**src/rtl/multicycle_ctrl_if.sv**
```systemverilog
// multicycle_ctrl_if: instruction fields and ALU flags into the multicycle
// controller, datapath enables/selects and debug state out of it.
interface multicycle_ctrl_if #(parameter int STATE_W = 4);
    logic [3:0]         Cond;
    logic [1:0]         Op;
    logic [5:0]         Funct;
    logic [3:0]         Rd;
    logic [3:0]         ALUFlags;
    logic               PCWrite;
    logic               IRWrite;
    logic               RegWrite;
    logic               MemWrite;
    logic               AdrSrc;
    logic               ALUSrcA;
    logic [1:0]         ALUSrcB;
    logic [1:0]         ResultSrc;
    logic [1:0]         ALUControl;
    logic [1:0]         ImmSrc;
    logic [1:0]         RegSrc;
    logic [3:0]         Flags;
    logic [STATE_W-1:0] State;
    modport master (
        input  Cond, Op, Funct, Rd, ALUFlags,
        output PCWrite, IRWrite, RegWrite, MemWrite, AdrSrc, ALUSrcA, ALUSrcB,
               ResultSrc, ALUControl, ImmSrc, RegSrc, Flags, State
    );
    modport slave (
        output Cond, Op, Funct, Rd, ALUFlags,
        input  PCWrite, IRWrite, RegWrite, MemWrite, AdrSrc, ALUSrcA, ALUSrcB,
               ResultSrc, ALUControl, ImmSrc, RegSrc, Flags, State
    );
endinterface

```
**src/rtl/multicycle_ctrl.sv**
```systemverilog
// multicycle_ctrl: Moore sequencer, ALU decode, NZCV register and conditional
// write gating for the multicycle ARM datapath.
module multicycle_ctrl #(
    parameter int STATE_W = 4
) (
    input logic CLK,
    input logic RESET,
    multicycle_ctrl_if.master bus
);
    typedef enum logic [STATE_W-1:0] {
        FETCH, DECODE, MEMADR, MEMRD, MEMWB, MEMWR, EXECR, EXECI, ALUWB, BRANCH
    } state_t;
    state_t      state, state_n;
    logic [3:0]  flags;
    logic        cond_ex_l, cond_ex;
    logic [15:0] cond_tbl;
    logic        n, z, c, v;
    logic        next_pc, branch, regw, memw, alu_op;
    logic [3:0]  cmd;
    logic        known, cmp, arith, s_eff, no_write, pc_src;
    logic [1:0]  alu_ctl, flag_w;
    assign {n, z, c, v} = flags;
    always_comb begin
        cond_tbl = {1'b0, 1'b1, z | (n ^ v), !z & (n ~^ v), n ^ v, n ~^ v, z | !c, !z & c,
                    !v, v, !n, n, !c, c, !z, z};
        cond_ex  = cond_tbl[bus.Cond];
    end
    always_ff @(posedge CLK or posedge RESET) begin
        if (RESET) begin
            state     <= FETCH;
            flags     <= 4'b0000;
            cond_ex_l <= 1'b0;
        end else begin
            state <= state_n;
            if (state == DECODE) cond_ex_l <= cond_ex;
            if (flag_w[1] && cond_ex_l) flags[3:2] <= bus.ALUFlags[3:2];
            if (flag_w[0] && cond_ex_l) flags[1:0] <= bus.ALUFlags[1:0];
        end
    end
    always_comb begin
        state_n = FETCH;
        case (state)
            FETCH:        state_n = DECODE;
            DECODE:       state_n = bus.Op == 2'b00 ? (bus.Funct[5] ? EXECI : EXECR) :
                                    bus.Op == 2'b01 ? MEMADR :
                                    bus.Op == 2'b10 ? BRANCH : FETCH;
            MEMADR:       state_n = bus.Funct[0] ? MEMRD : MEMWR;
            MEMRD:        state_n = MEMWB;
            EXECR, EXECI: state_n = ALUWB;
            default:      state_n = FETCH;
        endcase
    end
    always_comb begin
        next_pc       = state == FETCH;
        branch        = state == BRANCH;
        regw          = state == MEMWB || state == ALUWB;
        memw          = state == MEMWR;
        alu_op        = state == EXECR || state == EXECI;
        bus.IRWrite   = state == FETCH;
        bus.AdrSrc    = state == MEMRD || state == MEMWR;
        bus.ALUSrcA   = state == FETCH || state == DECODE;
        bus.ALUSrcB   = (state == FETCH || state == DECODE) ? 2'b10 :
                        (state == MEMADR || state == EXECI || state == BRANCH) ? 2'b01 : 2'b00;
        bus.ResultSrc = (state == FETCH || state == DECODE || state == BRANCH) ? 2'b10 :
                        state == MEMWB ? 2'b01 : 2'b00;
    end
    always_comb begin
        cmd     = bus.Funct[4:1];
        known   = cmd inside {4'b0100, 4'b0010, 4'b0000, 4'b1100};
        cmp     = cmd inside {4'b1010, 4'b1011};
        arith   = cmd inside {4'b0100, 4'b0010, 4'b1010, 4'b1011};
        s_eff   = bus.Funct[0] | cmp;
        alu_ctl = (cmd == 4'b0010 || cmd == 4'b1010) ? 2'b01 :
                  cmd == 4'b0000 ? 2'b10 : cmd == 4'b1100 ? 2'b11 : 2'b00;
        flag_w  = (alu_op && (known || cmp)) ? {s_eff, s_eff & arith} : 2'b00;
        // Writeback suppression is also needed in ALUWB, where ALUOp is already low
        no_write = (alu_op || state == ALUWB) && !known;
    end
    always_comb begin
        pc_src         = (branch || (regw && bus.Rd == 4'hF)) && cond_ex_l;
        bus.PCWrite    = next_pc || pc_src;
        bus.RegWrite   = regw && cond_ex_l && !no_write && bus.Rd != 4'hF;
        bus.MemWrite   = memw && cond_ex_l;
        bus.ALUControl = alu_op ? alu_ctl : 2'b00;
        bus.ImmSrc     = bus.Op;
        bus.RegSrc     = {bus.Op == 2'b01, bus.Op == 2'b10};
        bus.Flags      = flags;
        bus.State      = state;
    end
endmodule
```
**src/flat_wrapper.sv**
```systemverilog
// flat-port wrapper written by rule: the top's interface ports become plain ports
module multicycle_ctrl_flat 
#(
    parameter int STATE_W = 4
)
  (CLK, RESET, bus_Cond, bus_Op, bus_Funct, bus_Rd, bus_ALUFlags, bus_PCWrite, bus_IRWrite, bus_RegWrite, bus_MemWrite, bus_AdrSrc, bus_ALUSrcA, bus_ALUSrcB, bus_ResultSrc, bus_ALUControl, bus_ImmSrc, bus_RegSrc, bus_Flags, bus_State);
  multicycle_ctrl_if #(.STATE_W(STATE_W)) bus_i ();
  input logic CLK;
  input logic RESET;
  input wire logic [$bits(bus_i.Cond)-1:0] bus_Cond;
  input wire logic [$bits(bus_i.Op)-1:0] bus_Op;
  input wire logic [$bits(bus_i.Funct)-1:0] bus_Funct;
  input wire logic [$bits(bus_i.Rd)-1:0] bus_Rd;
  input wire logic [$bits(bus_i.ALUFlags)-1:0] bus_ALUFlags;
  output wire logic [$bits(bus_i.PCWrite)-1:0] bus_PCWrite;
  output wire logic [$bits(bus_i.IRWrite)-1:0] bus_IRWrite;
  output wire logic [$bits(bus_i.RegWrite)-1:0] bus_RegWrite;
  output wire logic [$bits(bus_i.MemWrite)-1:0] bus_MemWrite;
  output wire logic [$bits(bus_i.AdrSrc)-1:0] bus_AdrSrc;
  output wire logic [$bits(bus_i.ALUSrcA)-1:0] bus_ALUSrcA;
  output wire logic [$bits(bus_i.ALUSrcB)-1:0] bus_ALUSrcB;
  output wire logic [$bits(bus_i.ResultSrc)-1:0] bus_ResultSrc;
  output wire logic [$bits(bus_i.ALUControl)-1:0] bus_ALUControl;
  output wire logic [$bits(bus_i.ImmSrc)-1:0] bus_ImmSrc;
  output wire logic [$bits(bus_i.RegSrc)-1:0] bus_RegSrc;
  output wire logic [$bits(bus_i.Flags)-1:0] bus_Flags;
  output wire logic [$bits(bus_i.State)-1:0] bus_State;
  assign bus_i.Cond = bus_Cond;
  assign bus_i.Op = bus_Op;
  assign bus_i.Funct = bus_Funct;
  assign bus_i.Rd = bus_Rd;
  assign bus_i.ALUFlags = bus_ALUFlags;
  assign bus_PCWrite = bus_i.PCWrite;
  assign bus_IRWrite = bus_i.IRWrite;
  assign bus_RegWrite = bus_i.RegWrite;
  assign bus_MemWrite = bus_i.MemWrite;
  assign bus_AdrSrc = bus_i.AdrSrc;
  assign bus_ALUSrcA = bus_i.ALUSrcA;
  assign bus_ALUSrcB = bus_i.ALUSrcB;
  assign bus_ResultSrc = bus_i.ResultSrc;
  assign bus_ALUControl = bus_i.ALUControl;
  assign bus_ImmSrc = bus_i.ImmSrc;
  assign bus_RegSrc = bus_i.RegSrc;
  assign bus_Flags = bus_i.Flags;
  assign bus_State = bus_i.State;
  multicycle_ctrl #(.STATE_W(STATE_W)) u_core (.CLK(CLK), .RESET(RESET), .bus(bus_i));
endmodule
```
**config.mk**
```make
export PLATFORM = asap7
export DESIGN_NAME = multicycle_ctrl_flat
export DESIGN_NICKNAME = d
export VERILOG_FILES = /design/src/rtl/multicycle_ctrl_if.sv /design/src/rtl/multicycle_ctrl.sv /design/src/flat_wrapper.sv
export SDC_FILE = /design/constraint.sdc
export NUM_CORES = 1
export LEC_CHECK = 0
export BUFFER_PORTS_ARGS = -buffer_cell BUFx2_ASAP7_75t_R
export CORE_MARGIN = 3
export CORE_UTILIZATION = 45
export CORNER = WC
export DETAILED_ROUTE_END_ITERATION = 10
export PLACE_DENSITY_LB_ADDON = 0.3
export SKIP_LAST_GASP = 1
export SYNTH_ARGS = -nofsm -noshare
export SYNTH_HDL_FRONTEND = slang
export SYNTH_SLANG_ARGS = --single-unit
```
**constraint.sdc**
```tcl
# times in ps, capacitances in fF
create_clock -name CLK -period 480 [get_ports CLK]
set_input_delay 48 -clock CLK [delete_from_list [all_inputs] [get_ports CLK]]
set_output_delay 48 -clock CLK [all_outputs]
set_load 0.5 [all_outputs]
```
==> results of run 1 <==
-- cell usage after synthesis, drive strengths merged --
library cell,instances
AOI211,2
AO211,2
AND4,3
AND3,4
OA21,5
AND2,7
TIEHI,1
OR5,1
OA211,9
AO32,2
INV,20
AO21,8
DFFASRHQN,9
OR4,2
AND5,1
AOI21,1
OR3,8
NAND2,9
AO221,1
BUF,14
XOR2,1
NOR2,3
XNOR2,3
OR2,2
AO22,1
-- cells by family (layout without fill, tap and decap cells) --
logic type / Yosys count / in the layout / synth area share
AOI/OAI and AO/OA: 31 / 31 / 0.267
xor gates and xnor gates: 4 / 4 / 0.0473
buffers and inverters: 34 / 74 / 0.170
DFF: 9 / 9 / 0.246
other: 1 / 9 / 0.00315
and+or+nand+nor: 40 / 40 / 0.266
-- layer usage --
layer | share of wire | track usage | vias up
M1 | - | - | 485
M2 | 0.26 | 0.0511 | 593
M3 | 0.46 | 0.0642 | 72
M4 | 0.14 | 0.0206 | 29
M5 | 0.13 | 0.0279 | 0
M6 | 0 | 0 | 0
M7 | 0 | 0 | -
-- through the flow --
stage	utilization	hold slack, ps	cell area (um2)	cells
6_report	0.641	11.4	18.1	205
5_1_grt	0.641	13.9	18.1	205
4_1_cts	0.636	12.8	18.0	204
3_5_place_dp	0.621	82.1	17.5	200
3_3_place_gp	0.621	82.2	17.5	200
2_1_floorplan	-	49.5	14.2	127
-- layout by cell type, fill, tap and decap left out, drive strengths merged --
| master | count |
|---|---|
| OR4 | 2 |
| AND2 | 7 |
| OR3 | 8 |
| AO211 | 2 |
| OR2 | 2 |
| OA21 | 5 |
| OR5 | 1 |
| AOI21 | 1 |
| TIEHI | 9 |
| AND4 | 3 |
| OA211 | 9 |
| DFFASRHQN | 9 |
| AO22 | 1 |
| XOR2 | 1 |
| AND3 | 4 |
| NOR2 | 3 |
| AND5 | 1 |
| AO21 | 8 |
| AO221 | 1 |
| AO32 | 2 |
| AOI211 | 2 |
| XNOR2 | 3 |
| NAND2 | 9 |
| INV | 20 |
| BUF | 54 |
-- path summary, 6_finish.rpt --
kind | slack (ps) | to | from
max | 41 | bus_ALUControl[1] | u_core.bus.State[2]
min | 11 | u_core.bus.State[3] | RESET
max reg2reg | 119 | u_core.bus.Flags[0] | u_core.bus.State[2]
min reg2reg | 112 | u_core.bus.Flags[1] | u_core.bus.Flags[1]
max in group asynchronous | 436 | u_core.bus.Flags[1] | RESET
min in group CLK | 22 | u_core.bus.Flags[2] | bus_ALUFlags[2]
-- registers in the layout (all words and copies together) (netlist names) --
name	flops
u_core.cond_ex_l	1
u_core.bus.State	4
u_core.bus.Flags	4
-- power by group through the flow --
stage | sequential (uW) | clock [uW] | combinational [uW]
floorplan | 35.2 | 0 | 96.8
global placement | 37.6 | 0 | 114
detailed placement | 37.9 | 0 | 115
CTS | 37.5 | 17.8 | 115
global route | 35.0 | 18.5 | 126
finish | 34.3 | 17.8 | 118
-- final cells by class --
type	count	area [um2]
Clock buffer	4	0.423
Fill cell	177	10.1
Inverter	20	1.01
Multi-Input combinational cell	75	8.05
Sequential cell	9	3.41
Tap cell	38	1.11
Tie cell	9	0.394
Timing Repair Buffer	50	3.72
-- timing repair --
| action | CTS | global route |
|---|---|---|
| hold endpoints to repair | 0 | 0 |
| endpoints found under the setup margin | 0 | 1 |
| setup buffers | 0 | 1 |
==> flow_summary.json, run 1 <==
{
  "dp_slack_ps": 82.4,
  "p_leak_uw": 0.198,
  "syn_to_final_growth_pct": 30.6,
  "finalPower_uw": 170,
  "cts-buffers-inserted": 3,
  "drtPass1Iterations": 4,
  "vdd_drop_max_mv": 4.78,
  "path_class": "flip-flop to output pin",
  "setup_violations": 0,
  "tightestPinTransition_ps": 114,
  "crit_family": "simple AND/OR/NAND/NOR gates",
  "dieArea_um2": 133,
  "n_antenna_cell": 0,
  "seqPwrFrac": 0.202,
  "wl_per_cell_um": 1.82,
  "internal_power_uw": 107,
  "grt_usage": 0.0331,
  "grt_pass1_vias": 1178,
  "critPathMaxStageDelay_ps": 97,
  "status": "finished, final reports clean",
  "clk_pin_slew_worst_paths_ps": 30,
  "powerDensity_nw_per_um2": 9400,
  "synthCells": 119,
  "core.rowCount": 19,
  "timing.final.crit_period_ps": 439,
  "ys_seq_area_frac": 0.246,
  "skew_ps": 4.78,
  "route.detailed.drc": 0,
  "synth-seq-cells": 9,
  "tns_ps": 0,
  "clk_latency_ps": 57,
  "die_x_um": 11.6,
  "combPwrFrac": 0.694,
  "clkPwrFrac": 0.105,
  "globalplace.congestion": 0.472,
  "overflow": 0,
  "hold_viol_final": 0,
  "m4_wirelength_um": 53,
  "synth_top_area_frac": 0.246,
  "syn_area_um2": 13.9,
  "pin_count": 46,
  "initial_core_util": 0.491,
  "post_drt_via_cell_ratio": 5.75,
  "hpwlAfterDp_um": 340,
  "die_h_um": 11.6,
  "path_max_fanout": 8,
  "finalNetCount": 190,
  "crit_path_top_delay_cell": "DFFASRHQNx1",
  "grt_setup_unrepaired": "no",
  "m3WireLength_um": 172,
  "maxSlewViolCount": 0,
  "core-area_um2": 28.3,
  "vias": 1179,
  "grt_pass1_wl_um": 569,
  "htree_levels": 1,
  "antenna_left": 0,
  "max_freq_mhz": 2280,
  "ctsHoldBuffers": 0,
  "cts_root_buf": "BUFx2",
  "syn_area_per_cell_um2": 0.117,
  "drt-total-wl_um": 374,
  "min_path_type": "input port to async pin",
  "maxCapViolCount": 0,
  "worst-path-stages": 5,
  "clock-sinks": 9,
  "switchingPower_uw": 63.1,
  "drt_iter0_drc": 26,
  "worst_setup_path_end_kind": "output pin",
  "cts_tree": "built",
  "clock_path_buffers": 2,
  "grt_max_degree": 14,
  "yosys_warnings": 1,
  "cp.arrival_ps": 391,
  "fin_crit_sh": 0.915,
  "synthTopCellsByArea": "DFFASRHQNx1 25%, OA211x2 7.6%, BUFx2 5.8%, NAND2x1 5.7%, INVx1 5.4%",
  "startpoint_type": "flip-flop",
  "worst-r2r-cell-count": 5,
  "synth_top_area_cell": "DFFASRHQNx1",
  "crit_chain": "BUFx6f -> OR3x1 -> OR5x1 -> INVx1 -> BUFx2",
  "routedLengthm2_um": 99,
  "drive_gt1_frac": 0.533,
  "cts_resized": 0,
  "worst-path-buf-inv": 3,
  "io_buffers": 45,
  "netSwitchingFraction": 0.371,
  "maxSlewHeadroom": 0.644,
  "required_ps": 432,
  "fin_ws_ps": 40.6,
  "synth_cell_types": 31
}
No activity file was read; power rests on OpenSTA's default activity.
==> run 2: changes to the inputs <==
==> constraint.sdc (replaced) <==
# times in ps, capacitances in fF
create_clock -name CLK -period 430 [get_ports CLK]
set_input_delay 43 -clock CLK [delete_from_list [all_inputs] [get_ports CLK]]
set_output_delay 43 -clock CLK [all_outputs]
set_load 0.5 [all_outputs]
==> run 2 against run 1 <==
  * Combinational power grew 16%
  * Clock power shrank 21%
  * Critical path depth grew 1
  * Total power grew 12%
  * Via count grew 5.7%
  * First-iteration DRC count grew 77%
  * Largest power group unchanged
==> flow_summary.json, run 2 (synthesized netlist as in run 1, its figures left out) <==
{
  "path_max_fanout": 8,
  "grt_setup_unrepaired": "yes",
  "dp_cells": 200,
  "pin_count": 46,
  "vdd_drop_max_mv": 5.55,
  "clk_pin_slew_worst_paths_ps": 28,
  "final_cell_mix": "56 x BUFx2, 17 x INVx1",
  "clk_latency_ps": 56,
  "maxSlewHeadroom": 0.631,
  "tns_ps": 0,
  "finalNetCount": 195,
  "cts-buffers-inserted": 3,
  "cp.arrival_ps": 383,
  "path_class": "flip-flop to output pin",
  "post_drt_via_cell_ratio": 5.93,
  "powerDensity_nw_per_um2": 10300,
  "n_fill_cell": 173,
  "antenna_left": 0,
  "grt_max_degree": 14,
  "cts_tree": "built",
  "drt_iter0_drc": 46,
  "tightestPinTransition_ps": 118,
  "grt_pass1_vias": 1216,
  "netSwitchingFraction": 0.380,
  "dieArea_um2": 133,
  "ctsHoldBuffers": 0,
  "timing.final.crit_period_ps": 426,
  "route.detailed.drc": 0,
  "grt_usage": 0.0342,
  "skew_ps": 3.28,
  "setup_violations": 0,
  "drtPass1Iterations": 2,
  "hold_viol_final": 0,
  "p_leak_uw": 0.204,
  "globalplace.congestion": 0.478,
  "dp_slack_ps": 47.1,
  "vias": 1246,
  "core-area_um2": 28.3,
  "final_common_cell": "BUFx2",
  "clock-sinks": 9,
  "cts_root_buf": "BUFx2",
  "crit_path_top_delay_cell": "DFFASRHQNx1",
  "required_ps": 387,
  "drt-total-wl_um": 393,
  "critPathMaxStageDelay_ps": 102,
  "overflow": 0,
  "maxCapViolCount": 0,
  "core.rowCount": 19,
  "clock_path_buffers": 2,
  "final_cells": 210,
  "max_freq_mhz": 2350,
  "n_antenna_cell": 0,
  "die_h_um": 11.6,
  "fin_util": 0.653,
  "regArea_um2": 3.41,
  "grt_pass1_wl_um": 591,
  "fin_ws_ps": 4.41,
  "io_buffers": 45,
  "startpoint_type": "flip-flop",
  "die_x_um": 11.6,
  "status": "finished, final reports clean",
  "htree_levels": 1,
  "multi_input_area_um2": 8.12,
  "clkPwrFrac": 0.074,
  "combPwrFrac": 0.720,
  "crit_chain": "BUFx6f -> AND2x4 -> AO21x1 -> OA211x2 -> OA21x2 -> BUFx3",
  "fin_crit_sh": 0.990,
  "worst_setup_path_end_kind": "output pin",
  "wl_per_cell_um": 1.87,
  "min_path_type": "input port to async pin",
  "maxSlewViolCount": 0,
  "seqPwrFrac": 0.207,
  "drive_gt1_frac": 0.552,
  "initial_core_util": 0.491,
  "internal_power_uw": 118,
  "switchingPower_uw": 72.3,
  "hpwlAfterDp_um": 345,
  "syn_to_final_growth_pct": 33.0
}
-- run 2: cell count changes in the layout (fill, tap and decap cells not counted) --
cell / before / now
BUFx10: 1 / 0
AND2x2: 7 / 6
BUFx2: 52 / 56
BUFx3: 0 / 2
AND2x4: 0 / 1
OR3x1: 8 / 7
OR3x2: 0 / 1
-- run 2: final timing paths --
path                                     start                   to  slack [ps]  cells past startpoint
max reg2reg                u_core.bus.State[1]  u_core.bus.Flags[1]          67                      5
min                                      RESET  u_core.bus.State[3]           9                      2
max                        u_core.bus.State[2]          bus_PCWrite           4                      6
max in group asynchronous                RESET  u_core.bus.Flags[1]         390                      2
min in group CLK               bus_ALUFlags[3]  u_core.bus.Flags[3]          18                      2
min reg2reg                u_core.bus.Flags[1]  u_core.bus.Flags[1]         114                      2
-- run 2: final cells by class --
cell class,count,area share
Inverter,20,0.0545
Clock buffer,4,0.0158
Tie cell,9,0.0213
Multi-Input combinational cell,75,0.440
Tap cell,38,0.0601
Sequential cell,9,0.185
Timing Repair Buffer,55,0.223
-- run 2: per-layer routing --
| layer | routed length, um | vias to the layer above | track usage |
|---|---|---|---|
| M6 | 0 | 0 | 0 |
| M2 | 106 | 641 | 0.0536 |
| M5 | 45 | 2 | 0.0252 |
| M4 | 52 | 31 | 0.0223 |
| M3 | 189 | 77 | 0.0677 |
| M7 | 0 | - | 0 |
| M1 | - | 495 | - |
-- run 2: worst max-delay path: cells and delay by family, from the launching register on --
family / cells / cell delay (ps)
buffers and inverters: 2 / 71
AND/OR/NAND/NOR: 1 / 32
flip-flops: 1 / 102
AO/OA/AOI/OAI: 3 / 120
-- run 2: per-stage QoR --
stage                     hold WS, ps  instance area [um2]  total power [uW]
after floorplan                  44.5                 14.2               147
after global placement           77.1                 17.5               169
after detailed placement         77.6                 17.5               171
after CTS                        8.43                 18.0               188
after global routing             9.06                 18.4               201
final                            8.99                 18.4               190
-- run 2: power groups by stage --
stage | clock network [uW] | registers (uW) | logic, uW
floorplan | 0 | 39.3 | 108
global placement | 0 | 39.5 | 129
detailed placement | 0 | 39.8 | 131
CTS | 14.1 | 39.3 | 134
global route | 15.0 | 40.1 | 146
finish | 14.0 | 39.3 | 137
-- run 2: repair_timing --
action                                 CTS  global route
endpoints found under the hold margin    0             0
setup endpoints to repair                3             3
gates resized for setup                  4             3
setup buffers                            1             5
==> run 3: changes to the inputs <==
--- a/config.mk
+++ b/config.mk
@@ -5,6 +5,7 @@
 export SDC_FILE = /design/constraint.sdc
 export NUM_CORES = 1
 export LEC_CHECK = 0
+export ABC_AREA = 1
 export BUFFER_PORTS_ARGS = -buffer_cell BUFx2_ASAP7_75t_R
 export CORE_MARGIN = 3
 export CORE_UTILIZATION = 45
==> run 3 against run 2 <==
  * Fmax is 1.9% higher
  * First-iteration DRC count is 48% lower
  * Clock skew is 1.0 ps higher
  * Critical path depth is 2 higher
  * Synthesized cell count is 1.7% lower
  * Clock-buffer cell count stayed put
  * Routed wire length is 4.8% lower
  * Clock power hardly changed
==> flow_summary.json, run 3 <==
{
  "max_freq_mhz": 2400,
  "synth_top_area_frac": 0.264,
  "synth-seq-cells": 9,
  "path_max_fanout": 5,
  "wl_per_cell_um": 1.77,
  "hold_viol_final": 0,
  "grt_max_degree": 10,
  "core-area_um2": 25.7,
  "routedLengthm2_um": 97,
  "clk_latency_ps": 57,
  "ys.flop_type": "DFFASRHQNx1",
  "cts_tree": "built",
  "ctsHoldBuffers": 0,
  "hpwlAfterDp_um": 342,
  "startpoint_type": "flip-flop",
  "maxSlewViolCount": 0,
  "die_h_um": 11.4,
  "yosysMostFrequentCell": "INVx1",
  "drive_gt1_frac": 0.417,
  "core.rowCount": 18,
  "syn_to_final_growth_pct": 39.5,
  "yosys_warnings": 1,
  "m4_wirelength_um": 59,
  "whs_ps": 8.52,
  "final_cell_mix": "51 x BUFx2, 21 x INVx1, 17 x NOR2x1, 10 x AND3x1",
  "dp_cells": 201,
  "clk_pin_slew_worst_paths_ps": 28,
  "tightestPinTransition_ps": 117,
  "vdd_drop_max_mv": 5.00,
  "worst_setup_path_end_kind": "output pin",
  "worst-r2r-cell-count": 9,
  "route.detailed.drc": 0,
  "cts_root_buf": "BUFx2",
  "fin_util": 0.701,
  "post_drt_via_cell_ratio": 5.47,
  "timing.rr.end": "u_core.bus.Flags[1]",
  "top_layer": "M5",
  "antenna_left": 0,
  "final_common_cell": "BUFx2",
  "htree_levels": 1,
  "powerDensity_nw_per_um2": 8540,
  "setup_violations": 0,
  "m3WireLength_um": 160,
  "grt_usage": 0.0347,
  "overflow": 0,
  "pin_count": 46,
  "syn_area_um2": 12.9,
  "drt-total-wl_um": 374,
  "grt_setup_unrepaired": "no",
  "timing.final.crit_period_ps": 417,
  "status": "finished, final reports clean",
  "drt_iter0_drc": 24,
  "io_buffers": 45,
  "tns_ps": 0,
  "synth_top_area_cell": "DFFASRHQNx1",
  "final_cells": 211,
  "synthTopCellsByArea": "DFFASRHQNx1 26%, NOR2x1 11%, INVx1 7.4%, AND3x1 6.8%, AO21x1 6.1%",
  "dieArea_um2": 129,
  "async_flop_share": 1.00,
  "initial_core_util": 0.503,
  "min_path_type": "input port to async pin",
  "maxSlewHeadroom": 0.636,
  "finalNetCount": 198,
  "die_x_um": 11.4,
  "cp.arrival_ps": 375,
  "p_leak_uw": 0.193,
  "crit_path_start": "u_core.bus.State[3]",
  "vias": 1154,
  "drtPass1Iterations": 2,
  "globalplace.congestion": 0.479,
  "fin_crit_sh": 0.971,
  "skew_ps": 4.28,
  "clock-sinks": 9,
  "clock_path_buffers": 2,
  "reg2reg_from": "u_core.bus.State[2]",
  "cts-buffers-inserted": 3,
  "maxCapViolCount": 0,
  "grt_pass1_vias": 1182,
  "path_class": "flip-flop to output pin",
  "ys_seq_area_frac": 0.264,
  "grt_pass1_wl_um": 559,
  "n_antenna_cell": 0,
  "required_ps": 387,
  "ys_top_cells_by_count": "22 x INVx1, 17 x NOR2x1, 10 x AND3x1, 9 x AO21x1, 9 x DFFASRHQNx1",
  "synthCells": 117,
  "synth_cell_types": 25,
  "syn_area_per_cell_um2": 0.111,
  "crit_end": "bus_PCWrite",
  "r2r_slack_ps": 55
}
==> run 3: cell count changes after synthesis, sizes merged, moves of 4 or more <==
cell	change
AND2	-5
INV	+6
OAI21	+6
OR3	-7
NOR2	+15
AND3	+6
BUF	-9
OA211	-9
NAND3	+4
==> run 3: stage by stage <==
step	total power, uW	setup WS (ps)	area, um2
after floorplan	107	73.6	13.3
after global placement	135	50.1	17.2
after detailed placement	136	43.4	17.2
after CTS	154	7.62	17.9
after global routing	163	0.210	18.0
final	154	12.5	18.0
==> run 3: final cells by class <==
| class | instances | area, um2 |
|---|---|---|
| clock buffer | 4 | 0.292 |
| fill | 141 | 7.68 |
| inverter | 26 | 1.25 |
| multi-input combinational | 76 | 7.86 |
| sequential | 9 | 3.41 |
| tap | 36 | 1.05 |
| tie | 9 | 0.394 |
| timing repair buffer | 51 | 3.78 |
==> run 3: logic make-up after synthesis <==
logic type | after synthesis | synth area share
buf+inv | 31 | 0.125
xor+xnor | 2 | 0.0248
simple gates | 48 | 0.372
other cells | 1 | 0.00338
flops | 9 | 0.264
compound gates | 26 | 0.211
==> run 3: worst min-delay path by stage <==
| stage | to | depth (start not counted) | slack, ps | start |
|---|---|---|---|---|
| 6_report | u_core.bus.State[3] | 2 | 9 | RESET |
| 5_1_grt | u_core.cond_ex_l | 2 | 8 | RESET |
| 4_1_cts | u_core.bus.State[3] | 2 | 7 | RESET |
| 3_5_place_dp | u_core.bus.State[3] | 2 | 78 | RESET |
| 3_3_place_gp | u_core.bus.State[3] | 2 | 77 | RESET |
| 2_1_floorplan | u_core.bus.Flags[0] | 1 | 45 | RESET |
==> run 3: report_power, final <==
| group | internal, uW | total [uW] | switching (uW) | leakage, uW |
|---|---|---|---|---|
| logic | 51.9 | 103 | 50.8 | 0.170 |
| registers | 28.6 | 37.2 | 8.60 | 0.0202 |
| clock network | 7.30 | 13.8 | 6.52 | 0.00377 |
==> run 3: worst max-delay path, cell delays in order (launching register included) <==
cell and delay [ps]:
DFFASRHQNx1 83, BUFx3 39, INVx2 16, NAND2x1 32, AO21x1 39, INVx1 15, AO21x1 32, AO21x1 31
BUFx2 29
==> run 3: metal layers <==
layer	vias to the layer above	global-route usage
M1	473	-
M2	576	0.0495
M3	76	0.0653
M4	29	0.0306
M5	0	0.0277
M6	0	0
M7	-	0
==> run 3: timing repair <==
item,4_1_cts,5_1_grt
pin swaps,0,2
endpoints found under the setup margin,2,2
gates resized for setup,0,1
setup buffers,4,2
endpoints found under the hold margin,0,0
